This run uses the ASAP7 PDK with modified .lib files. The gates' delay, capacitance and power values were changed, so the results differ from those of the original ASAP7. The other PDK files (.lef, .gds, wire RC) are unchanged.

**src/rtl/alu_logical_ex_stage.sv**
```systemverilog
// Two-stage elastic execute wrapper around the logical/shift ALU: S1 registers the
// decoded op and operands, S2 registers the ALU result toward writeback.

module alu_logical_shift (
  input  logic [2:0]  sel,
  input  logic [31:0] a,
  input  logic [31:0] b,
  output logic [31:0] y
);
  logic [4:0] shamt;

  assign shamt = b[4:0];

  always_comb begin
    y = '0;
    case (sel)
      3'b000:  y = a & b;
      3'b001:  y = a | b;
      3'b010:  y = a ^ b;
      3'b110:  y = a << shamt;
      3'b100:  y = $unsigned($signed(a) >>> shamt);
      3'b101:  y = a >> shamt;
      default: y = '0;
    endcase
  end
endmodule

module alu_logical_ex_stage #(
  parameter int TAG_W = 5,
  parameter int CNT_W = 16
) (
  input  logic             clk,
  input  logic             rst_n,
  input  logic             flush,
  input  logic             in_valid,
  output logic             in_ready,
  input  logic [2:0]       in_op,
  input  logic [31:0]      in_a,
  input  logic [31:0]      in_b,
  input  logic [TAG_W-1:0] in_tag,
  output logic             out_valid,
  input  logic             out_ready,
  output logic [31:0]      out_result,
  output logic [TAG_W-1:0] out_tag,
  output logic             out_err,
  output logic [CNT_W-1:0] retired_cnt
);
  localparam logic [CNT_W-1:0] CNT_ONE = {{(CNT_W-1){1'b0}}, 1'b1};

  logic             s1_valid_q, s1_valid_d;
  logic [2:0]       s1_op_q, s1_op_d;
  logic [31:0]      s1_a_q, s1_a_d;
  logic [31:0]      s1_b_q, s1_b_d;
  logic [TAG_W-1:0] s1_tag_q, s1_tag_d;

  logic             s2_valid_q, s2_valid_d;
  logic [31:0]      s2_result_q, s2_result_d;
  logic [TAG_W-1:0] s2_tag_q, s2_tag_d;
  logic             s2_err_q, s2_err_d;

  logic [CNT_W-1:0] retired_cnt_q, retired_cnt_d;

  logic        s2_free, s1_adv, accept, consume;
  logic [2:0]  alu_sel;
  logic        op_err;
  logic [31:0] alu_out;

  assign s2_free  = !s2_valid_q || out_ready;
  assign s1_adv   = s1_valid_q && s2_free;
  assign in_ready = !s1_valid_q || s2_free;
  assign accept   = in_valid && in_ready;
  assign consume  = s2_valid_q && out_ready;

  always_comb begin
    alu_sel = 3'b000;
    op_err  = 1'b0;
    case (s1_op_q)
      3'd0:    alu_sel = 3'b000;
      3'd1:    alu_sel = 3'b001;
      3'd2:    alu_sel = 3'b010;
      3'd3:    alu_sel = 3'b110;
      3'd4:    alu_sel = 3'b100;
      3'd5:    alu_sel = 3'b101;
      default: op_err  = 1'b1;
    endcase
  end

  alu_logical_shift u_alu (
    .sel (alu_sel),
    .a   (s1_a_q),
    .b   (s1_b_q),
    .y   (alu_out)
  );

  // flush beats every load; data registers may keep stale contents behind a cleared valid
  always_comb begin
    s1_valid_d = s1_valid_q;
    s1_op_d    = s1_op_q;
    s1_a_d     = s1_a_q;
    s1_b_d     = s1_b_q;
    s1_tag_d   = s1_tag_q;
    if (flush) begin
      s1_valid_d = 1'b0;
    end else if (accept) begin
      s1_valid_d = 1'b1;
      s1_op_d    = in_op;
      s1_a_d     = in_a;
      s1_b_d     = in_b;
      s1_tag_d   = in_tag;
    end else if (s1_adv) begin
      s1_valid_d = 1'b0;
    end
  end

  always_comb begin
    s2_valid_d  = s2_valid_q;
    s2_result_d = s2_result_q;
    s2_tag_d    = s2_tag_q;
    s2_err_d    = s2_err_q;
    if (flush) begin
      s2_valid_d = 1'b0;
    end else if (s1_adv) begin
      s2_valid_d  = 1'b1;
      s2_result_d = op_err ? 32'h0 : alu_out;
      s2_tag_d    = s1_tag_q;
      s2_err_d    = op_err;
    end else if (consume) begin
      s2_valid_d = 1'b0;
    end
  end

  // a consume in the flush cycle still counts; the counter saturates rather than wraps
  always_comb begin
    retired_cnt_d = retired_cnt_q;
    if (consume && (retired_cnt_q != {CNT_W{1'b1}})) begin
      retired_cnt_d = retired_cnt_q + CNT_ONE;
    end
  end

  always_ff @(posedge clk or negedge rst_n) begin
    if (!rst_n) begin
      s1_valid_q    <= 1'b0;
      s1_op_q       <= '0;
      s1_a_q        <= '0;
      s1_b_q        <= '0;
      s1_tag_q      <= '0;
      s2_valid_q    <= 1'b0;
      s2_result_q   <= '0;
      s2_tag_q      <= '0;
      s2_err_q      <= 1'b0;
      retired_cnt_q <= '0;
    end else begin
      s1_valid_q    <= s1_valid_d;
      s1_op_q       <= s1_op_d;
      s1_a_q        <= s1_a_d;
      s1_b_q        <= s1_b_d;
      s1_tag_q      <= s1_tag_d;
      s2_valid_q    <= s2_valid_d;
      s2_result_q   <= s2_result_d;
      s2_tag_q      <= s2_tag_d;
      s2_err_q      <= s2_err_d;
      retired_cnt_q <= retired_cnt_d;
    end
  end

  assign out_valid   = s2_valid_q;
  assign out_result  = s2_result_q;
  assign out_tag     = s2_tag_q;
  assign out_err     = s2_err_q;
  assign retired_cnt = retired_cnt_q;
endmodule

```
**config.mk**
```make
export PLATFORM = asap7
export DESIGN_NAME = alu_logical_ex_stage
export DESIGN_NICKNAME = d
export VERILOG_FILES = /design/src/rtl/alu_logical_ex_stage.sv
export SDC_FILE = /design/constraint.sdc
export NUM_CORES = 1
export LEC_CHECK = 0
export BC_NLDM_LIB_FILES = /design/modified/asap7sc7p5t_AO_RVT_FF_nldm_211120.lib /design/modified/asap7sc7p5t_INVBUF_RVT_FF_nldm_220122.lib /design/modified/asap7sc7p5t_OA_RVT_FF_nldm_211120.lib /design/modified/asap7sc7p5t_SIMPLE_RVT_FF_nldm_211120.lib /design/modified/asap7sc7p5t_SEQ_RVT_FF_nldm_220123.lib
export BUFFER_PORTS_ARGS = -buffer_cell BUFx3_ASAP7_75t_R
export CORE_AREA = 1 1 17.8 26.3
export CORNER = BC
export CTS_CLUSTER_DIAMETER = 20
export DETAILED_ROUTE_END_ITERATION = 6
export DIE_AREA = 0 0 18.8 27.3
export GPL_ROUTABILITY_DRIVEN = 0
export PLACE_DENSITY = 0.57
export SLEW_MARGIN = 30
export SYNTH_ARGS = -nofsm -noshare
export SYNTH_HDL_FRONTEND = slang
export SYNTH_SLANG_ARGS = --single-unit
```
**constraint.sdc**
```tcl
# times in ps, capacitances in fF
create_clock -name clk -period 567 [get_ports clk]
set_clock_uncertainty 10 [all_clocks]
set_input_delay 85.05 -clock clk [delete_from_list [all_inputs] [get_ports clk]]
set_output_delay 85.05 -clock clk [all_outputs]
set_load 3 [all_outputs]
```
**asap7_excerpts/config.mk**
```make
# Excerpt of asap7/config.mk
# A value set with ?= is a default, which the design's own settings replace.
export DONT_USE_CELLS          = *x1p*_ASAP7* *xp*_ASAP7*
export DONT_USE_CELLS          += SDF* ICG*
export IO_PLACER_H             ?= M4
export IO_PLACER_V             ?= M5
export PLACE_DENSITY ?= 0.60
export MIN_ROUTING_LAYER       ?= M2
export MIN_CLK_ROUTING_LAYER   ?= M4
export MAX_ROUTING_LAYER       ?= M7
```
**asap7_excerpts/tech.lef**
```lef
# Excerpt of asap7/lef/asap7_tech_1x_201209.lef
LAYER M1
  TYPE ROUTING ;
  DIRECTION VERTICAL ;
  PITCH 0.036 ;
  WIDTH 0.018 ;
END M1
LAYER M2
  TYPE ROUTING ;
  DIRECTION HORIZONTAL ;
  WIDTH 0.018 ;
  PITCH 0.045 0.036 ;
END M2
LAYER M3
  TYPE ROUTING ;
  DIRECTION VERTICAL ;
  PITCH 0.036 ;
  WIDTH 0.018 ;
END M3
LAYER M4
  TYPE ROUTING ;
  DIRECTION HORIZONTAL ;
  PITCH 0.048 ;
  WIDTH 0.024 ;
END M4
LAYER M5
  TYPE ROUTING ;
  DIRECTION VERTICAL ;
  PITCH 0.048 ;
  WIDTH 0.024 ;
END M5
LAYER M6
  TYPE ROUTING ;
  DIRECTION HORIZONTAL ;
  PITCH 0.064 ;
  WIDTH 0.032 ;
END M6
LAYER M7
  TYPE ROUTING ;
  DIRECTION VERTICAL ;
  PITCH 0.064 ;
  WIDTH 0.032 ;
  TYPE ROUTING ;
  DIRECTION VERTICAL ;
END M7
# Excerpt of asap7/lef/asap7sc7p5t_28_R_1x_220121a.lef
SITE asap7sc7p5t
  CLASS CORE ;
  SIZE 0.054 BY 0.270 ;
END asap7sc7p5t
```
**asap7_excerpts/setRC.tcl**
```tcl
# Excerpt of asap7/setRC.tcl
# Resistance in kohm and capacitance in fF, per um of wire. Final timing uses extracted values instead.
set_layer_rc -layer M2 -resistance 4.62311E-02 -capacitance 1.84542E-01
set_layer_rc -layer M3 -resistance 3.63251E-02 -capacitance 1.53955E-01
set_layer_rc -layer M4 -resistance 2.03083E-02 -capacitance 1.89434E-01
set_layer_rc -layer M5 -resistance 1.93005E-02 -capacitance 1.71593E-01
set_layer_rc -layer M6 -resistance 1.18619E-02 -capacitance 1.76146E-01
set_layer_rc -layer M7 -resistance 1.25311E-02 -capacitance 1.47030E-01
set_wire_rc -signal -resistance 3.23151E-02 -capacitance 1.73323E-01
set_wire_rc -clock -resistance 5.13971E-02 -capacitance 1.44549E-01
```
**asap7_excerpts/modified/cells.lib**
```liberty
/* Modified .lib (not the original ASAP7 values) */
/* Excerpt of the modified library that the flow read. It holds, for a selection of cell families,
   the type with the most instances after synthesis of run 1. Some cells of the worst setup path
   after layout of run 1 are included. Delay tables are given for some arcs of that path, cut to the
   rows and columns near its slews and loads. Of an arc's conditions, only those that set its delay
   on the path are kept. Further tables are examples, with their first few index points only. Units
   and nominal conditions, the same in each file, are given once. Other cells, attributes and tables
   are omitted. */
/* /design/modified/asap7sc7p5t_AO_RVT_FF_nldm_211120.lib (modified) */
library (asap7sc7p5t_AO_RVT_FF_nldm_211120) {
  delay_model : table_lookup;
  capacitive_load_unit (1,ff);
  leakage_power_unit : "1pW";
  time_unit : "1ps";
  voltage_unit : "1V";
  nom_voltage : 0.77;
  lu_table_template (delay_template_7x7_x1) {
    variable_1 : input_net_transition;
    variable_2 : total_output_net_capacitance;
  }
  power_lut_template (power_template_7x7_x1) {
    variable_1 : input_transition_time;
    variable_2 : total_output_net_capacitance;
  }
  cell (AO21x1_ASAP7_75t_R) {
    area : 0.08748;
    leakage_power () {
      value : 135.325;
    }
    pin (Y) {
      direction : output;
      function : "(A1 * A2) + (B)";
      timing () {
        related_pin : "B";
        timing_sense : positive_unate;
        timing_type : combinational;
        when : "(!A1 * A2)";
        cell_fall (delay_template_7x7_x1) {
          index_1 ("10, 20, 40");
          index_2 ("0.72, 1.44");
          values ( \
            "16.1007, 18.2854", \
            "18.1893, 20.3957", \
            "21.4145, 23.7052" \
          );
        }
      }
      internal_power () {
        related_pin : "B";
        when : "(!A1 * !A2)";
        rise_power (power_template_7x7_x1) {
          index_1 ("5, 10");
          index_2 ("0.72, 1.44");
          values ( \
            "0.140756, 0.147378", \
            "0.133998, 0.139447" \
          );
        }
      }
    }
    pin (A1) {
      direction : input;
      capacitance : 0.533207;
      rise_capacitance : 0.533207;
      fall_capacitance : 0.525973;
    }
    pin (A2) {
      direction : input;
      capacitance : 0.545389;
      rise_capacitance : 0.545389;
      fall_capacitance : 0.545241;
    }
    pin (B) {
      direction : input;
      capacitance : 0.545638;
      rise_capacitance : 0.539063;
      fall_capacitance : 0.545638;
    }
  }
  cell (AO32x1_ASAP7_75t_R) {
    area : 0.11664;
    pin (Y) {
      direction : output;
      function : "(A1 * A2 * A3) + (B1 * B2)";
      timing () {
        related_pin : "B2";
        timing_sense : positive_unate;
        timing_type : combinational;
        when : "(A1 * A2 * !A3 * B1)";
        cell_fall (delay_template_7x7_x1) {
          index_1 ("10, 20, 40");
          index_2 ("2.88, 5.76");
          values ( \
            "28.9608, 36.2063", \
            "32.1009, 39.3443", \
            "38.1096, 45.3074" \
          );
        }
      }
    }
    pin (A1) {
      direction : input;
      capacitance : 0.478102;
      rise_capacitance : 0.473888;
      fall_capacitance : 0.478102;
    }
    pin (A2) {
      direction : input;
      capacitance : 0.403974;
      rise_capacitance : 0.403974;
      fall_capacitance : 0.401094;
    }
    pin (A3) {
      direction : input;
      capacitance : 0.445005;
      rise_capacitance : 0.445005;
      fall_capacitance : 0.441896;
    }
    pin (B1) {
      direction : input;
      capacitance : 0.417882;
      rise_capacitance : 0.417237;
      fall_capacitance : 0.417882;
    }
    pin (B2) {
      direction : input;
      capacitance : 0.381057;
      rise_capacitance : 0.381057;
      fall_capacitance : 0.376641;
    }
  }
}
/* /design/modified/asap7sc7p5t_INVBUF_RVT_FF_nldm_220122.lib (modified) */
library (asap7sc7p5t_INVBUF_RVT_FF_nldm_211120) {
  lu_table_template (delay_template_7x7_x1) {
    variable_1 : input_net_transition;
    variable_2 : total_output_net_capacitance;
  }
  cell (BUFx2_ASAP7_75t_R) {
    area : 0.0729;
    leakage_power () {
      value : 166.999;
    }
    pin (Y) {
      direction : output;
      function : "A";
    }
    pin (A) {
      direction : input;
      capacitance : 0.571272;
      rise_capacitance : 0.571272;
      fall_capacitance : 0.570939;
    }
  }
  cell (BUFx6f_ASAP7_75t_R) {
    area : 0.1458;
    pin (Y) {
      direction : output;
      function : "A";
      timing () {
        related_pin : "A";
        timing_sense : positive_unate;
        timing_type : combinational;
        cell_fall (delay_template_7x7_x1) {
          index_1 ("20, 40, 80");
          index_2 ("46.08, 92.16, 184.32");
          values ( \
            "41.5462, 63.241, 106.523", \
            "47.2202, 68.9116, 112.118", \
            "55.2703, 77.0186, 120.197" \
          );
        }
      }
    }
    pin (A) {
      direction : input;
      capacitance : 1.31983;
      rise_capacitance : 1.31983;
      fall_capacitance : 1.31632;
    }
  }
  cell (INVx1_ASAP7_75t_R) {
    area : 0.04374;
    leakage_power () {
      value : 63.9278;
    }
    pin (Y) {
      direction : output;
      function : "!A";
      timing () {
        related_pin : "A";
        timing_sense : negative_unate;
        timing_type : combinational;
        cell_rise (delay_template_7x7_x1) {
          index_1 ("5, 10, 20");
          index_2 ("0.72, 1.44, 2.88");
          values ( \
            "6.43508, 8.88193, 13.6732", \
            "8.26634, 10.9655, 15.7353", \
            "10.8579, 14.4433, 20.0929" \
          );
        }
      }
    }
    pin (A) {
      direction : input;
      capacitance : 0.827296;
      rise_capacitance : 0.82725;
      fall_capacitance : 0.827296;
    }
  }
}
/* /design/modified/asap7sc7p5t_OA_RVT_FF_nldm_211120.lib (modified) */
library (asap7sc7p5t_OA_RVT_FF_nldm_211120) {
  lu_table_template (delay_template_7x7_x1) {
    variable_1 : input_net_transition;
    variable_2 : total_output_net_capacitance;
  }
  power_lut_template (power_template_7x7_x1) {
    variable_1 : input_transition_time;
    variable_2 : total_output_net_capacitance;
  }
  cell (OA211x2_ASAP7_75t_R) {
    area : 0.11664;
    leakage_power () {
      value : 251.602;
    }
    pin (Y) {
      direction : output;
      function : "(A1 * B * C) + (A2 * B * C)";
      timing () {
        related_pin : "B";
        timing_sense : positive_unate;
        timing_type : combinational;
        when : "(A1 * A2 * C)";
        cell_fall (delay_template_7x7_x1) {
          index_1 ("5, 10, 20");
          index_2 ("1.44, 2.88");
          values ( \
            "27.6166, 30.7258", \
            "29.3269, 32.4325", \
            "32.7048, 35.8149" \
          );
        }
      }
      internal_power () {
        related_pin : "C";
        when : "(!A1 * A2 * B)";
        rise_power (power_template_7x7_x1) {
          index_1 ("5, 10");
          index_2 ("1.44, 2.88");
          values ( \
            "0.198334, 0.203519", \
            "0.196495, 0.201504" \
          );
        }
      }
    }
    pin (A1) {
      direction : input;
      capacitance : 0.568224;
      rise_capacitance : 0.563471;
      fall_capacitance : 0.568224;
    }
    pin (A2) {
      direction : input;
      capacitance : 0.59894;
      rise_capacitance : 0.59857;
      fall_capacitance : 0.59894;
    }
    pin (B) {
      direction : input;
      capacitance : 0.458868;
      rise_capacitance : 0.458868;
      fall_capacitance : 0.451806;
    }
    pin (C) {
      direction : input;
      capacitance : 0.469624;
      rise_capacitance : 0.469624;
      fall_capacitance : 0.461099;
    }
  }
}
/* /design/modified/asap7sc7p5t_SIMPLE_RVT_FF_nldm_211120.lib (modified) */
library (asap7sc7p5t_SIMPLE_RVT_FF_nldm_250407) {
  lu_table_template (delay_template_7x7) {
    variable_1 : input_net_transition;
    variable_2 : total_output_net_capacitance;
  }
  cell (AND2x2_ASAP7_75t_R) {
    area : 0.08748;
    cell_leakage_power : 116.065;
    leakage_power () {
      value : 116.065;
    }
    pin (Y) {
      direction : output;
      function : "(A * B)";
    }
    pin (A) {
      direction : input;
      capacitance : 0.548561;
      rise_capacitance : 0.548561;
      fall_capacitance : 0.537609;
    }
    pin (B) {
      direction : input;
      capacitance : 0.559701;
      rise_capacitance : 0.558855;
      fall_capacitance : 0.559701;
    }
  }
  cell (AND3x1_ASAP7_75t_R) {
    area : 0.08748;
    pin (Y) {
      direction : output;
      function : "(A * B * C)";
      timing () {
        related_pin : "C";
        timing_sense : positive_unate;
        timing_type : combinational;
        cell_fall (delay_template_7x7) {
          index_1 ("40, 80, 160");
          index_2 ("1.44, 2.88, 5.76");
          values ( \
            "35.744, 41.6231, 52.7075", \
            "44.8918, 50.9051, 62.0089", \
            "57.6665, 64.0167, 75.2197" \
          );
        }
      }
    }
    pin (A) {
      direction : input;
      capacitance : 0.633722;
      rise_capacitance : 0.632849;
      fall_capacitance : 0.633722;
    }
    pin (B) {
      direction : input;
      capacitance : 0.594074;
      rise_capacitance : 0.594074;
      fall_capacitance : 0.583238;
    }
    pin (C) {
      direction : input;
      capacitance : 0.626054;
      rise_capacitance : 0.626054;
      fall_capacitance : 0.614474;
    }
  }
  cell (MAJx2_ASAP7_75t_R) {
    area : 0.13122;
    cell_leakage_power : 178.717;
    leakage_power () {
      value : 178.717;
    }
    pin (Y) {
      direction : output;
      function : "(A * B) + (A * C) + (B * C)";
      timing () {
        related_pin : "A";
        timing_sense : positive_unate;
        timing_type : combinational;
        cell_rise (delay_template_7x7) {
          index_1 ("5, 10");
          index_2 ("1.44, 2.88, 5.76");
          values ( \
            "22.9417, 26.4911, 32.5631", \
            "24.9356, 28.4796, 34.5367" \
          );
        }
      }
    }
    pin (A) {
      direction : input;
      capacitance : 0.660089;
      rise_capacitance : 0.660089;
      fall_capacitance : 0.659783;
    }
    pin (B) {
      direction : input;
      capacitance : 1.2507;
      rise_capacitance : 1.23965;
      fall_capacitance : 1.2507;
    }
    pin (C) {
      direction : input;
      capacitance : 1.07706;
      rise_capacitance : 1.07451;
      fall_capacitance : 1.07706;
    }
  }
  cell (NAND2x1_ASAP7_75t_R) {
    area : 0.08748;
    cell_leakage_power : 123.409;
    leakage_power () {
      value : 123.409;
    }
    pin (Y) {
      direction : output;
      function : "(!A) + (!B)";
      timing () {
        related_pin : "A";
        timing_sense : negative_unate;
        timing_type : combinational;
        cell_rise (delay_template_7x7) {
          index_1 ("5, 10");
          index_2 ("0.72, 1.44");
          values ( \
            "9.15083, 11.5135", \
            "11.0849, 13.4617" \
          );
        }
      }
    }
    pin (A) {
      direction : input;
      capacitance : 1.25162;
      rise_capacitance : 1.25162;
      fall_capacitance : 1.21256;
    }
    pin (B) {
      direction : input;
      capacitance : 1.25344;
      rise_capacitance : 1.25157;
      fall_capacitance : 1.25344;
    }
  }
  cell (NOR2x1_ASAP7_75t_R) {
    area : 0.08748;
    cell_leakage_power : 77.0665;
    leakage_power () {
      value : 77.0665;
    }
    pin (Y) {
      direction : output;
      function : "(!A * !B)";
      timing () {
        related_pin : "A";
        timing_sense : negative_unate;
        timing_type : combinational;
        cell_rise (delay_template_7x7) {
          index_1 ("5, 10");
          index_2 ("0.72, 1.44");
          values ( \
            "7.07036, 9.03887", \
            "8.34035, 10.3717" \
          );
        }
      }
    }
    pin (A) {
      direction : input;
      capacitance : 1.14391;
      rise_capacitance : 1.10539;
      fall_capacitance : 1.14391;
    }
    pin (B) {
      direction : input;
      capacitance : 1.1594;
      rise_capacitance : 1.1594;
      fall_capacitance : 1.15734;
    }
  }
  cell (OR3x1_ASAP7_75t_R) {
    area : 0.08748;
    cell_leakage_power : 84.4558;
    leakage_power () {
      value : 84.4558;
    }
    pin (Y) {
      direction : output;
      function : "(A) + (B) + (C)";
    }
    pin (A) {
      direction : input;
      capacitance : 0.784434;
      rise_capacitance : 0.784434;
      fall_capacitance : 0.78296;
    }
    pin (B) {
      direction : input;
      capacitance : 0.735824;
      rise_capacitance : 0.721752;
      fall_capacitance : 0.735824;
    }
    pin (C) {
      direction : input;
      capacitance : 0.775522;
      rise_capacitance : 0.759796;
      fall_capacitance : 0.775522;
    }
  }
  cell (OR5x1_ASAP7_75t_R) {
    area : 0.11664;
    pin (Y) {
      direction : output;
      function : "(A) + (B) + (C) + (D) + (E)";
      timing () {
        related_pin : "B";
        timing_sense : positive_unate;
        timing_type : combinational;
        cell_fall (delay_template_7x7) {
          index_1 ("5, 10");
          index_2 ("0.72, 1.44, 2.88");
          values ( \
            "43.9142, 48.9693, 57.1491", \
            "45.4349, 50.4757, 58.6705" \
          );
        }
      }
    }
    pin (A) {
      direction : input;
      capacitance : 0.680808;
      rise_capacitance : 0.680808;
      fall_capacitance : 0.678523;
    }
    pin (B) {
      direction : input;
      capacitance : 0.626974;
      rise_capacitance : 0.613301;
      fall_capacitance : 0.626974;
    }
    pin (C) {
      direction : input;
      capacitance : 0.624569;
      rise_capacitance : 0.610232;
      fall_capacitance : 0.624569;
    }
    pin (D) {
      direction : input;
      capacitance : 0.625056;
      rise_capacitance : 0.609606;
      fall_capacitance : 0.625056;
    }
    pin (E) {
      direction : input;
      capacitance : 0.673979;
      rise_capacitance : 0.657545;
      fall_capacitance : 0.673979;
    }
  }
  cell (TIEHIx1_ASAP7_75t_R) {
    area : 0.04374;
    cell_leakage_power : 1.60861;
    leakage_power () {
      value : 1.60861;
    }
    pin (H) {
      direction : output;
      function : "1";
    }
  }
  cell (XOR2x2_ASAP7_75t_R) {
    area : 0.16038;
    cell_leakage_power : 285.473;
    leakage_power () {
      value : 285.473;
    }
    pin (Y) {
      direction : output;
      function : "(A * !B) + (!A * B)";
      timing () {
        related_pin : "A";
        timing_sense : non_unate;
        timing_type : combinational;
        cell_rise (delay_template_7x7) {
          index_1 ("5, 10, 20");
          index_2 ("1.44, 2.88");
          values ( \
            "33.7981, 37.5807", \
            "35.945, 39.7336", \
            "39.6788, 43.4706" \
          );
        }
      }
    }
    pin (A) {
      direction : input;
      capacitance : 0.91616;
      rise_capacitance : 0.845221;
      fall_capacitance : 0.91616;
    }
    pin (B) {
      direction : input;
      capacitance : 0.995201;
      rise_capacitance : 0.995201;
      fall_capacitance : 0.989184;
    }
  }
}
/* /design/modified/asap7sc7p5t_SEQ_RVT_FF_nldm_220123.lib (modified) */
library (asap7sc7p5t_SEQ_RVT_FF_nldm_220123) {
  lu_table_template (delay_template_7x7) {
    variable_1 : input_net_transition;
    variable_2 : total_output_net_capacitance;
  }
  power_lut_template (passive_power_template_7x1) {
    variable_1 : input_transition_time;
  }
  cell (DFFASRHQNx1_ASAP7_75t_R) {
    area : 0.37908;
    leakage_power () {
      value : 373.715;
    }
    pin (QN) {
      direction : output;
      function : "IQN";
      timing () {
        related_pin : "CLK";
        timing_sense : non_unate;
        timing_type : rising_edge;
        cell_fall (delay_template_7x7) {
          index_1 ("10, 20");
          index_2 ("1.44, 2.88");
          values ( \
            "80.1778, 92.2425", \
            "85.5181, 97.5993" \
          );
        }
      }
    }
    pin (CLK) {
      direction : input;
      capacitance : 0.483026;
      rise_capacitance : 0.483026;
      fall_capacitance : 0.48284;
      internal_power () {
        when : "(!D * !RESETN * !SETN * !QN)";
        rise_power (passive_power_template_7x1) {
          index_1 ("5, 10, 20");
          values ( \
            "0.244185, 0.240652, 0.23723" \
          );
        }
      }
    }
    pin (D) {
      direction : input;
      capacitance : 0.598492;
      rise_capacitance : 0.598492;
      fall_capacitance : 0.595691;
    }
    pin (RESETN) {
      direction : input;
      capacitance : 0.770793;
      rise_capacitance : 0.770793;
      fall_capacitance : 0.768291;
    }
    pin (SETN) {
      direction : input;
      capacitance : 1.11788;
      rise_capacitance : 1.11563;
      fall_capacitance : 1.11788;
    }
    ff (IQN,IQNN) {
      clear : "!SETN";
      clocked_on : "CLK";
      next_state : "!D";
      preset : "!RESETN";
    }
  }
}
```
# results with the modified .lib
== After elaboration in Yosys (flattened, before gate mapping) ==
Index checks and enable logic that the tools add are counted.
Operators by class
  $add $sub $neg: 1
  equal/unequal tests: 11
  shift operators: 3
  mux-type cells: 10
  bitwise operators: 4
  reduce and logical (&&, ||, !) cells: 15
Operators with widths (count)
  $pmux W32 S6: 1
  $and A32 B32 Y32: 1
  $mux W32: 1
  $or A32 B32 Y32: 1
  $shl A32 B5 Y32: 1
  $shr A32 B5 Y32: 1
  $sshr A32 B5 Y32: 1
  $xor A32 B32 Y32: 1
  $add A16 B1 Y16 const B: 1
  $ne A16 B16 Y1 const B: 1
  $eq A3 B3 Y1 const B: 5
  $pmux W3 S5: 1
  $eq A3 B2 Y1 const B: 3
  $mux W1: 7
  $eq A3 B1 Y1 const B: 2
  $logic_not A3 Y1: 2
  $reduce_bool A3 Y1: 2
  $reduce_or A6 Y1: 1
  $logic_and A1 B1 Y1: 4
  $reduce_and A2 Y1: 2
  $logic_not A1 Y1: 2
  $logic_or A1 B1 Y1: 2
  $not A1 Y1: 1
Storage, ports and cells
  bits in registers: 128
  input bits: 77
  output and inout bits: 56
  logic and storage cells: 54

== Logic depth before layout (Yosys ltp) ==
Gate-level depths: netlist of run 1.
  depth after elaboration: 6
  depth in mapped cells: 11
  mapped depth without buffers: 7

== By module ==
Synthesis of run 1 repeated with hierarchy kept, for this count alone.
Unflattened totals
  cell total of the unflattened synthesis: 1324
  area, all modules: 160.905 sq um
Modules (own cells, without submodules)
  alu_logical_shift: times used 1, cells each 796, area an instance 80.642 sq um, sequential area each 0.000 sq um
  alu_logical_ex_stage: times used 1, cells each 528, area an instance 80.263 sq um, sequential area each 48.522 sq um

== Least setup slack after synthesis of run 1 ==
OpenSTA, ideal clock, no wires.
  path type: register to register
  start point: register retired_cnt_q[0] (netlist: retired_cnt[0])
  end point: register retired_cnt_q[8] (netlist: retired_cnt[8])
  library setup time: 32.1 ps
  arrival time: 381.6 ps
  data required time: 524.9 ps
  slack: 143.4 ps
  stages on the path, launching flop included: 8
  buffers on the path: 0
  period minus slack after synthesis: 423.6 ps
  path through: DFFASRHQNx1 > OR4x2 > OR5x1 > OR4x2 > NAND2x2 > OR3x2 > OR2x2 > XNOR2x1
On the way
  word-level cells in the longest chain between the ends: 2
  elaborated cells between the ends (all ways): 3
  those cells by class: add/sub: 1; eq/ne: 1; reduce/logical: 1
Ends and longest elaborated chain
  start: declaration: RTL line 61  | logic [CNT_W-1:0] retired_cnt_q, retired_cnt_d;
  start signal: assignment: RTL line 162  | retired_cnt_q <= retired_cnt_d;
  parallel branches: the longest is 2 deep, another holds $add A16 B1 Y16
Parallel ways; which one is timed is not known.
A chain may end at the register's enable or synchronous reset.

== Final worst setup path of run 1 ==
  start point: register s1_b_q[3]
  end point: register s2_result_q[11] (netlist: out_result[11])
On the way
  word-level cells in the longest chain between the ends: 3
  elaborated cells between the ends (all ways): 5
  those cells by class: shift: 3; mux: 2
Ends and longest elaborated chain
  start: declaration: RTL line 53  | logic [31:0] s1_b_q, s1_b_d;
  start signal: assignment: RTL line 145  | s1_b_q <= '0;
  start signal: assignment: RTL line 156  | s1_b_q <= s1_b_d;
  $shr A32 B5 Y32, or another cell as far along: RTL line 22  | 3'b101: y = a >> shamt;
  $pmux W32 S6 *: RTL line 16  | case (sel)
  $mux W32 *: RTL line 124  | s2_result_d = op_err ? 32'h0 : alu_out;
  end signal: assignment: RTL line 159  | s2_result_q <= s2_result_d;
  end: declaration: RTL line 57  | logic [31:0] s2_result_q, s2_result_d;
Mark *: on every way between the ends. The rest lies on a longest branch, timed or not.

== Cells and area after synthesis of run 1, for the excerpt's cell types ==
Instances and area
  AO21x1: count 159, area 13.909 sq um
  BUFx2: count 141, area 10.279 sq um
  DFFASRHQNx1: count 128, area 48.522 sq um
  INVx1: count 110, area 4.811 sq um
  NOR2x1: count 102, area 8.923 sq um
  OA211x2: count 91, area 10.614 sq um
  OR3x1: count 64, area 5.599 sq um
  AND2x2: count 60, area 5.249 sq um
  NAND2x1: count 59, area 5.161 sq um
  AND3x1: count 37, area 3.237 sq um
  AO32x1: count 34, area 3.966 sq um
  MAJx2: count 15, area 1.968 sq um
  XOR2x2: count 14, area 2.245 sq um
  OR5x1: count 5, area 0.583 sq um
  TIEHIx1: count 1, area 0.044 sq um
  other types (27): count 356, area 44.804 sq um
  total: count 1376, area 169.915 sq um

== Slew, load and delay along the final worst setup path of run 1 ==
With extracted wires. A load is pins plus wire; the timer also models wire resistance, so a delay can differ from the table's value at that load.
Start of the path
  path type: register to register
  clock arrival at the launching flip-flop: 73.8 ps
Arc by arc
  DFFASRHQNx1: timing arc CLK to QN, transitions rise to fall, wire delay to the input 0.0 ps, input transition 13.3 ps, fanout 2, load 2.72 fF, cell delay 92.5 ps
  BUFx6f: timing arc A to Y, transitions fall to fall, wire delay to the input 0.3 ps, input transition 50.3 ps, fanout 55, load 54.20 fF, cell delay 34.0 ps
  AND2x2: timing arc B to Y, transitions fall to fall, wire delay to the input 43.6 ps, input transition 143.6 ps, fanout 17, load 17.07 fF, cell delay 92.5 ps
  AND3x1: timing arc C to Y, transitions fall to fall, wire delay to the input 5.8 ps, input transition 85.1 ps, fanout 4, load 3.10 fF, cell delay 52.5 ps
  AO32x1: timing arc B2 to Y, transitions fall to fall, wire delay to the input 0.3 ps, input transition 31.1 ps, fanout 2, load 3.13 fF, cell delay 35.8 ps
  AO21x1: timing arc B to Y, transitions fall to fall, wire delay to the input 0.6 ps, input transition 21.1 ps, fanout 1, load 1.01 fF, cell delay 19.2 ps
  OR5x1: timing arc B to Y, transitions fall to fall, wire delay to the input 0.1 ps, input transition 9.1 ps, fanout 1, load 0.55 fF, cell delay 44.0 ps
  OA211x2: timing arc B to Y, transitions fall to fall, wire delay to the input 0.0 ps, input transition 17.1 ps, fanout 1, load 0.99 fF, cell delay 30.7 ps
End of the path
  arrival time: 525.8 ps
  data required time: 619.0 ps
  slack: 93.3 ps

# results with the modified .lib
==> results.sh, run 1 <==
export IMPL_status="complete, no violations"
export IMPL_postSynthCellCount=1376
export IMPL_post_route_min_period_ps=474
export IMPL_wl_per_cell_um=3.06
export IMPL_yosys_area_share_simple=0.219
export IMPL_cts_root_buffer="BUFx8"
export IMPL_portBuffers=132
export IMPL_diodes=0
export IMPL_power_switching_uw=745
export IMPL_max_slew_margin=0.434
export IMPL_p_int_uw=924
export IMPL_io_pins=133
export IMPL_ys_seq_area_frac=0.286
export IMPL_setup_viol=0
export IMPL_dr_pass1_iters=4
export IMPL_hold_class="primary input to register"
export IMPL_grt_use_m4=0.0391
export IMPL_synth_area_leaders="DFFASRHQNx1 29%, AO21x1 8.2%, OA211x2 6.2%"
export IMPL_clockBufferDepth=2
export IMPL_crit_arrival_ps=526
export IMPL_setup_tns_final_ps=0
export IMPL_grtUsagem3=0.254
export IMPL_drive_gt1_frac=0.353
export IMPL_crit_type="register to register"
export IMPL_end_kind="register"
export IMPL_synth_adder_area_share=0.0116
export IMPL_core_region_area_um2=420
export IMPL_maxCapViolations=0
export IMPL_yosysUniqueCellTypes=42
export IMPL_power_frac_comb=0.521
export IMPL_cts_resized=0
export IMPL_start_util=0.404
export IMPL_rows=93
export IMPL_syn_to_final_growth_pct=15.1
export IMPL_vias=14700
export IMPL_dpl_worst_slack_ps=120
export IMPL_worst_slack_ps=93.3
export IMPL_period_share=0.836
export IMPL_synth_area_per_cell_um2=0.123
export IMPL_grt_use_m2=0.264
export IMPL_yosysWarnings=1
export IMPL_finalHoldViolCount=0
export IMPL_clk_latency_ps=74
export IMPL_drcViolationCount=0
export IMPL_async_flop_share=1.00
export IMPL_ys_seq_elements=128
export IMPL_die_area_um2=513
export IMPL_power_frac_clock=0.283
export IMPL_synth_comb_area_leader="compound AO/OA/AOI/OAI gates"
export IMPL_htreeDepth=4
export IMPL_die_y_um=27.3
export IMPL_worst_ir_drop_vdd_uv=3580
export IMPL_die_w_um=18.8
export IMPL_seq_power_share=0.196
export IMPL_cp_start_kind="register"
export IMPL_rsz0062_at_grt="false"
export IMPL_swShare=0.446
export IMPL_power_leakage_nw=189
export IMPL_grt_pass1_vias=12700
export IMPL_drt_total_wl_um=5450
export IMPL_grt_busiest_layer="M2"
export IMPL_slew_violations=0
export IMPL_synth_compound_gate_area_share=0.373
export IMPL_grt_usage=0.127
export IMPL_clock_sinks=128
export IMPL_critPathMaxFanout=55
export IMPL_ant_nets=0
export IMPL_overflow=0
export IMPL_synth_top_area_frac=0.286
export IMPL_tightestPinTransition_ps=181
export IMPL_final_nets=1660
export IMPL_cts_tree="built"
export IMPL_netlist_area_um2=170
export IMPL_synthFlopType="DFFASRHQNx1"
export IMPL_dr_first_iter_drc_count=527
export IMPL_grt_max_degree=103
export IMPL_clk_pin_slew_ps=13
export IMPL_post_dp_hpwl_um=4210
export IMPL_vias_per_cell=8.24
export IMPL_yosys_area_top_type="DFFASRHQNx1"
export IMPL_worstPathRequired_ps=619
export IMPL_p_per_area_nw_per_um2=8540
export IMPL_numCtsBuffers=17
export IMPL_synth_xor_area_share=0.0220
export IMPL_grt_pass1_wl_um=7840
export IMPL_fmax_mhz=2110
==> flip-flops by register name, indices dropped and copies added (netlist names) <==
name / count
out_err: 1
out_result: 32
out_tag: 5
out_valid: 1
retired_cnt: 16
s1_a_q: 32
s1_b_q: 32
s1_op_q: 3
s1_tag_q: 5
s1_valid_q: 1
==> worst max-delay path: stages (launching register included) <==
cell	delay, ps
DFFASRHQNx1	93
BUFx6f	34
AND2x2	93
AND3x1	52
AO32x1	36
AO21x1	19
OR5x1	44
OA211x2	31
==> per-stage QoR <==
step,util,total power [mW],hold WS [ps],cells,area [um^2]
detailed placement,0.442,1.18,67.2,1711,186
finish,0.465,1.67,2.62,1782,196
floorplan,-,1.01,42.8,1503,175
CTS,0.465,1.66,0.0310,1778,195
global route,0.465,1.72,0.103,1782,196
global placement,0.442,1.18,66.6,1711,186
==> power groups by stage <==
| stage | logic [mW] | registers, mW | clock network, mW |
|---|---|---|---|
| 3_5_place_dp | 0.851 | 0.331 | 0 |
| 6_report | 0.870 | 0.327 | 0.473 |
| 5_1_grt | 0.896 | 0.331 | 0.489 |
| 4_1_cts | 0.858 | 0.327 | 0.477 |
| 2_1_floorplan | 0.711 | 0.298 | 0 |
| 3_3_place_gp | 0.850 | 0.331 | 0 |
==> cells by family after synthesis <==
kind of cell | after synthesis
flops | 128
compound gates | 549
xor+xnor | 23
buf+inv | 251
other cells | 1
simple gates | 409
fa+ha+maj | 15
==> cell type report <==
class | count | area [um^2]
clock buffers | 17 | 5.31
well taps | 186 | 5.42
fillers | 2241 | 225
flip-flops and latches | 128 | 48.5
inverters | 110 | 4.84
repair buffers | 202 | 17.7
multi-input cells | 996 | 106
clock inverters | 15 | 1.85
tie cells | 128 | 5.60
==> synthesized netlist by cell type, drive strengths merged (22+ instances only) <==
cell type / count
AO21: 159
BUF: 141
DFFASRHQN: 128
INV: 110
NOR2: 102
OA211: 91
OA21: 71
OR3: 69
AND2: 60
NAND2: 60
OR2: 44
AO22: 41
OAI21: 41
AND3: 37
AO32: 34
AO221: 32
AOI21: 22
==> final timing paths <==
kind / slack, ps / start / depth (start not counted) / endpoint
min in group asynchronous: 14 / rst_n / 3 / s1_op_q[1]
max in group asynchronous: 417 / rst_n / 4 / s1_a_q[2]
worst max register to register: 93 / s1_b_q[3] / 7 / out_result[11]
worst min-delay path: 3 / in_a[4] / 2 / s1_a_q[4]
worst max-delay path: 93 / s1_b_q[3] / 7 / out_result[11]
worst min register to register: 68 / out_result[14] / 2 / out_result[14]
==> cells in the final DEF (no fill, tap or decap), types with 8 or more instances in the layout <==
cell type    synthesis  routed
AO22x1              41      41
INVx1              110     108
AND4x1               8       8
AO221x1             32      32
NOR2x1             102     102
AOI221x1            11      11
OA21x2              71      71
AO21x1             159     159
AOI22x1             11      11
NAND2x1             59      59
AND3x1              37      36
OA211x2             91      91
OR2x2               44      44
BUFx16f              0      16
DFFASRHQNx1        128     128
MAJx2               15      15
BUFx3                0     153
AND2x2              60      60
TIEHIx1              1     128
XOR2x2              14      14
OR4x1               12      12
BUFx6f               0      10
AO32x1              34      34
OR3x1               64      64
AOI21x1             22      22
AOI211x1            11      11
OAI21x1             41      41
BUFx2              141      39
OAI22x1              8       8
==> layer usage <==
metal  routed length [um]  up-vias
M1                      -     5251
M2                   1820     7981
M3                   2620     1199
M4                    566      224
M5                    390       18
M6                      7       18
M7                     52        -
==> timing repair <==
item / 4_1_cts / 5_1_grt
setup buffers: 0 / 0
endpoints found under the hold margin: 64 / 4
hold buffers: 35 / 4
Power figures use the tool's default switching activity.
==> run 2, diff against run 1 <==
--- a/config.mk
+++ b/config.mk
@@ -13,7 +13,7 @@
 export DETAILED_ROUTE_END_ITERATION = 6
 export DIE_AREA = 0 0 18.8 27.3
 export GPL_ROUTABILITY_DRIVEN = 0
-export PLACE_DENSITY = 0.57
+export PLACE_DENSITY = 0.59
 export SLEW_MARGIN = 30
 export SYNTH_ARGS = -nofsm -noshare
 export SYNTH_HDL_FRONTEND = slang
==> constraint.sdc (replaced) <==
# times in ps, capacitances in fF
create_clock -name clk -period 420 [get_ports clk]
set_clock_uncertainty 10 [all_clocks]
set_input_delay 63 -clock clk [delete_from_list [all_inputs] [get_ports clk]]
set_output_delay 63 -clock clk [all_outputs]
set_load 3 [all_outputs]
# results with the modified .lib
==> results.sh, run 2 (synthesis results as in run 1) <==
export IMPL_dpl_worst_slack_ps=6.82
export IMPL_slew_violations=0
export IMPL_fin_hold_ws_ps=0.0518
export IMPL_clk_pin_slew_ps=13
export IMPL_crit_type="register to register"
export IMPL_tightestPinTransition_ps=176
export IMPL_drt_total_wl_um=5490
export IMPL_rr_worst_depth=7
export IMPL_die_w_um=18.8
export IMPL_core_region_area_um2=420
export IMPL_clockBufferDepth=2
export IMPL_drcViolationCount=0
export IMPL_grt_pass1_vias=13400
export IMPL_portBuffers=132
export IMPL_finalHoldViolCount=0
export IMPL_syn_to_final_growth_pct=23.9
export IMPL_setup_viol=0
export IMPL_reg2reg_from="retired_cnt[0]"
export IMPL_start_util=0.404
export IMPL_placed_area_um2=192
export IMPL_layout_common_cells="217 x BUFx3, 159 x AO21x1, 148 x BUFx2"
export IMPL_crit_arrival_ps=445
export IMPL_grt_usage=0.129
export IMPL_worst_slack_ps=6.24
export IMPL_cp_start_kind="register"
export IMPL_max_slew_margin=0.450
export IMPL_post_route_min_period_ps=414
export IMPL_htreeDepth=4
export IMPL_cts_tree="built"
export IMPL_numCtsBuffers=17
export IMPL_maxCapViolations=0
export IMPL_reg2reg_slack_ps=6
export IMPL_diodes=0
export IMPL_io_pins=133
export IMPL_critPathMaxFanout=3
export IMPL_worstPathRequired_ps=451
export IMPL_power_leakage_nw=213
export IMPL_die_area_um2=513
export IMPL_overflow=0
export IMPL_status="complete, no violations"
export IMPL_period_share=0.985
export IMPL_clock_sinks=128
export IMPL_cts_root_buffer="BUFx8"
export IMPL_clk_latency_ps=79
export IMPL_final_common_cell="BUFx3"
export IMPL_grt_pass1_wl_um=7970
export IMPL_worst_ir_drop_vdd_uv=5050
export IMPL_wl_per_cell_um=2.79
export IMPL_fmax_mhz=2420
export IMPL_fin_area_um2=211
export IMPL_fillCellCount=2246
export IMPL_max_stage_delay_ps=83
export IMPL_p_per_area_nw_per_um2=11200
export IMPL_rows=93
export IMPL_final_nets=1841
export IMPL_r2r_end="retired_cnt[12]"
export IMPL_vias_per_cell=7.85
export IMPL_hold_class="primary input to asynchronous set/reset pin"
export IMPL_end_kind="register"
export IMPL_critPathSlowestCell="DFFASRHQNx1"
export IMPL_crit_chain="OR4x2, BUFx3, OR3x4, OR4x1, OR3x2, NOR3x1, XNOR2x1"
export IMPL_post_dp_hpwl_um=4330
export IMPL_grt_max_degree=67
export IMPL_vias=15400
export IMPL_dr_pass1_iters=4
export IMPL_ant_nets=0
export IMPL_die_y_um=27.3
export IMPL_drive_gt1_frac=0.419
export IMPL_dr_first_iter_drc_count=492
export IMPL_cts_resized=0
run 2: cell types whose count changed in the layout (fill, tap and decap cells not counted), sizes merged:
cell,previous run,this run
BUF,219,407
CKINVDC,2,0
INV,123,118
run 2: power breakdown:
part	internal [mW]	leakage (nW)	switching [mW]
clock network	0.441	13.7	0.235
registers	0.347	28.4	0.0643
logic	0.584	170	0.692
total	1.37	213	0.991
run 2: final cells by class:
type                            instances  area [um^2]  area share
Multi-Input combinational cell        996          106       0.505
Tie cell                              128         5.60      0.0266
Inverter                              110         4.84      0.0230
Timing Repair Buffer                  383         32.4       0.154
Tap cell                              186         5.42      0.0258
Clock inverter                          8        0.642     0.00305
Clock buffer                           24         6.71      0.0319
Sequential cell                       128         48.5       0.231
run 2: routing by layer:
metal / GRT usage / vias to the layer above / routed length (um)
M7: 0.00524 / - / 27
M6: 0.000997 / 8 / 5
M5: 0.0552 / 10 / 360
M4: 0.0298 / 248 / 493
M3: 0.270 / 1141 / 2740
M2: 0.269 / 8391 / 1860
M1: - / 5610 / -
run 2: worst max-delay path by stage:
stage / start / end / cells after the start
6_report: retired_cnt[0] / retired_cnt[12] / 7
5_1_grt: retired_cnt[3] / retired_cnt[8] / 7
4_1_cts: retired_cnt[3] / retired_cnt[8] / 7
3_5_place_dp: retired_cnt[3] / retired_cnt[3] / 7
3_3_place_gp: retired_cnt[3] / retired_cnt[8] / 7
2_1_floorplan: retired_cnt[1] / retired_cnt[8] / 7
run 2: stage by stage:
step	utilization	setup TNS [ps]	power, mW	std cells
detailed placement	0.456	0	1.64	1776
floorplan	-	-2.13	1.36	1503
CTS	0.499	0	2.34	1954
finish	0.501	0	2.36	1963
global placement	0.456	0	1.63	1776
global route	0.501	-1.33	2.43	1963
run 2: repair_timing:
action / CTS / global route
endpoints found under the setup margin: 0 / 2
hold buffers: 146 / 2
endpoints found under the hold margin: 115 / 2
setup buffers: 0 / 7
run 2: critical path, delay by kind of cell, from the launching register on:
kind / cells / cell delay (ps)
flip-flops: 1 / 83
buffers and inverters: 1 / 21
AND/OR/NAND/NOR: 5 / 241
XOR/XNOR: 1 / 27
==> run 3, diff against run 2 <==
==> constraint.sdc (replaced) <==
# times in ps, capacitances in fF
create_clock -name clk -period 370 [get_ports clk]
set_clock_uncertainty 10 [all_clocks]
set_input_delay 55.5 -clock clk [delete_from_list [all_inputs] [get_ports clk]]
set_output_delay 55.5 -clock clk [all_outputs]
set_load 3 [all_outputs]
# results with the modified .lib
==> results.sh, run 3 (synthesis results as in run 1) <==
export IMPL_path_buf_inv=0
export IMPL_final_cells=2140
export IMPL_dp_cells=1867
export IMPL_status="complete, but fails checks"
export IMPL_end_kind="register"
export IMPL_utilization=0.546
export IMPL_cts_root_buffer="BUFx8"
export IMPL_routed_wl_m4_um=547
export IMPL_vias_per_cell=7.62
export IMPL_violations="negative hold slack, negative setup slack"
export IMPL_worst_ir_drop_vdd_uv=5130
export IMPL_grt_use_m4=0.0311
export IMPL_portBuffers=132
export IMPL_cts_tree="built"
export IMPL_rows=93
export IMPL_max_stage_delay_ps=84
export IMPL_critical_path_top_delay_family="simple AND/OR/NAND/NOR gates"
export IMPL_worstPathRequired_ps=407
export IMPL_rsz0062_at_grt="true"
export IMPL_p_int_mw=1.63
export IMPL_clockBufferDepth=2
export IMPL_grt_pass1_wl_um=8360
export IMPL_dr_pass1_iters=4
export IMPL_grt_pass1_vias=14300
export IMPL_rr_worst_depth=7
export IMPL_setup_viol=32
export IMPL_setup_tns_final_ps=-449
export IMPL_grt_usage=0.136
export IMPL_hold_class="primary input to asynchronous set/reset pin"
export IMPL_syn_to_final_growth_pct=35.1
export IMPL_placed_area_um2=201
export IMPL_power_leakage_nw=246
export IMPL_start_util=0.404
export IMPL_final_nets=2018
export IMPL_period_share=1.10
export IMPL_cp_depth=7
export IMPL_drive_gt1_frac=0.481
export IMPL_critPathSlowestCell="DFFASRHQNx1"
export IMPL_drt_m2_wl_um=1900
export IMPL_max_slew_margin=0.495
export IMPL_tightestPinTransition_ps=162
export IMPL_slew_violations=0
export IMPL_crit_arrival_ps=443
export IMPL_post_dp_hpwl_um=4560
export IMPL_die_y_um=27.3
export IMPL_die_area_um2=513
export IMPL_crit_type="register to register"
export IMPL_power_switching_mw=1.20
export IMPL_cp_start_kind="register"
export IMPL_dr_first_iter_drc_count=523
export IMPL_finalHoldViolCount=2
export IMPL_power_mw=2.83
export IMPL_overflow=0
export IMPL_layout_common_cells="299 x BUFx3, 209 x BUFx2, 152 x AO21x1"
export IMPL_grt_max_degree=48
export IMPL_drcViolationCount=0
export IMPL_core_region_area_um2=420
export IMPL_worst_slack_ps=-36.2
export IMPL_swShare=0.423
export IMPL_grt_use_m2=0.275
export IMPL_critPathMaxFanout=7
export IMPL_power_frac_clock=0.257
export IMPL_clk_latency_ps=78
export IMPL_cp_common_cell="OR4x2"
export IMPL_dpl_worst_slack_ps=-31.6
export IMPL_fin_hold_ws_ps=-1.34
export IMPL_grt_busiest_layer="M3"
export IMPL_wl_m3_um=3060
export IMPL_die_w_um=18.8
export IMPL_vias=16300
export IMPL_power_frac_comb=0.578
export IMPL_crit_chain="OR4x2, OR5x1, OR4x2, NAND2x2, OR3x2, OR2x2, XNOR2x1"
export IMPL_diodes=0
export IMPL_ant_nets=0
export IMPL_final_common_cell="BUFx3"
export IMPL_fmax_mhz=2460
export IMPL_post_route_min_period_ps=406
export IMPL_clk_pin_slew_ps=13
export IMPL_maxCapViolations=0
export IMPL_seq_power_share=0.165
export IMPL_drt_total_wl_um=5930
export IMPL_numCtsBuffers=17
export IMPL_grtUsagem3=0.292
export IMPL_fin_area_um2=230
export IMPL_io_pins=133
export IMPL_htreeDepth=4
export IMPL_wl_per_cell_um=2.77
export IMPL_clock_sinks=128
export IMPL_p_per_area_nw_per_um2=12300
## run 3: cell count changes in the layout (fill, tap and decap cells not counted), moves of 9 or more
cell,before,now
OR2x2,44,35
BUFx12f,0,11
AND2x2,60,51
BUFx6f,18,33
OR2x6,0,9
BUFx2,148,209
AND2x4,0,9
BUFx3,217,299
## run 3: final cells by class
class                   instances  area [um^2]
fillers                      2379          191
well taps                     186         5.42
tie cells                     128         5.60
repair inverters                1       0.0875
clock buffers                  20         5.79
inverters                     110         4.94
flip-flops and latches        128         48.5
clock inverters                12        0.991
multi-input cells             996          108
repair buffers                559         50.0
## run 3: worst min-delay path: stages
cell and delay [ps]:
BUFx2 12, BUFx2 14, BUFx3 20, BUFx6f 28
## run 3: power groups by stage
stage               sequential, mW  combinational, mW  clock, mW
global placement             0.471               1.47          0
global route                 0.472               1.68      0.746
detailed placement           0.473               1.47          0
CTS                          0.466               1.55      0.728
floorplan                    0.457               1.09          0
finish                       0.467               1.63      0.725
## run 3: repair_timing
item                       CTS  global route
gates cloned                 3            11
resized for setup           18            54
hold buffers               189            19
setup buffers                6            15
hold endpoints to repair   114            19
setup endpoints to repair   25            46
pin swaps                   15            67
## run 3: worst paths after layout
kind	to	start	slack, ps
worst max register to register	retired_cnt[8]	retired_cnt[1]	-36
worst max-delay path	retired_cnt[8]	retired_cnt[1]	-36
worst min register to register	out_result[25]	out_result[25]	67
worst min-delay path	s1_b_q[16]	rst_n	-1
min in group clk	s1_a_q[20]	in_a[20]	1
max in group asynchronous	out_result[31]	rst_n	272
## run 3: per-layer routing
metal | up-vias | part of all wire
M6 | 9 | 0.0013
M5 | 10 | 0.065
M7 | - | 0.0052
M1 | 5964 | -
M3 | 1235 | 0.52
M4 | 211 | 0.092
M2 | 8881 | 0.32
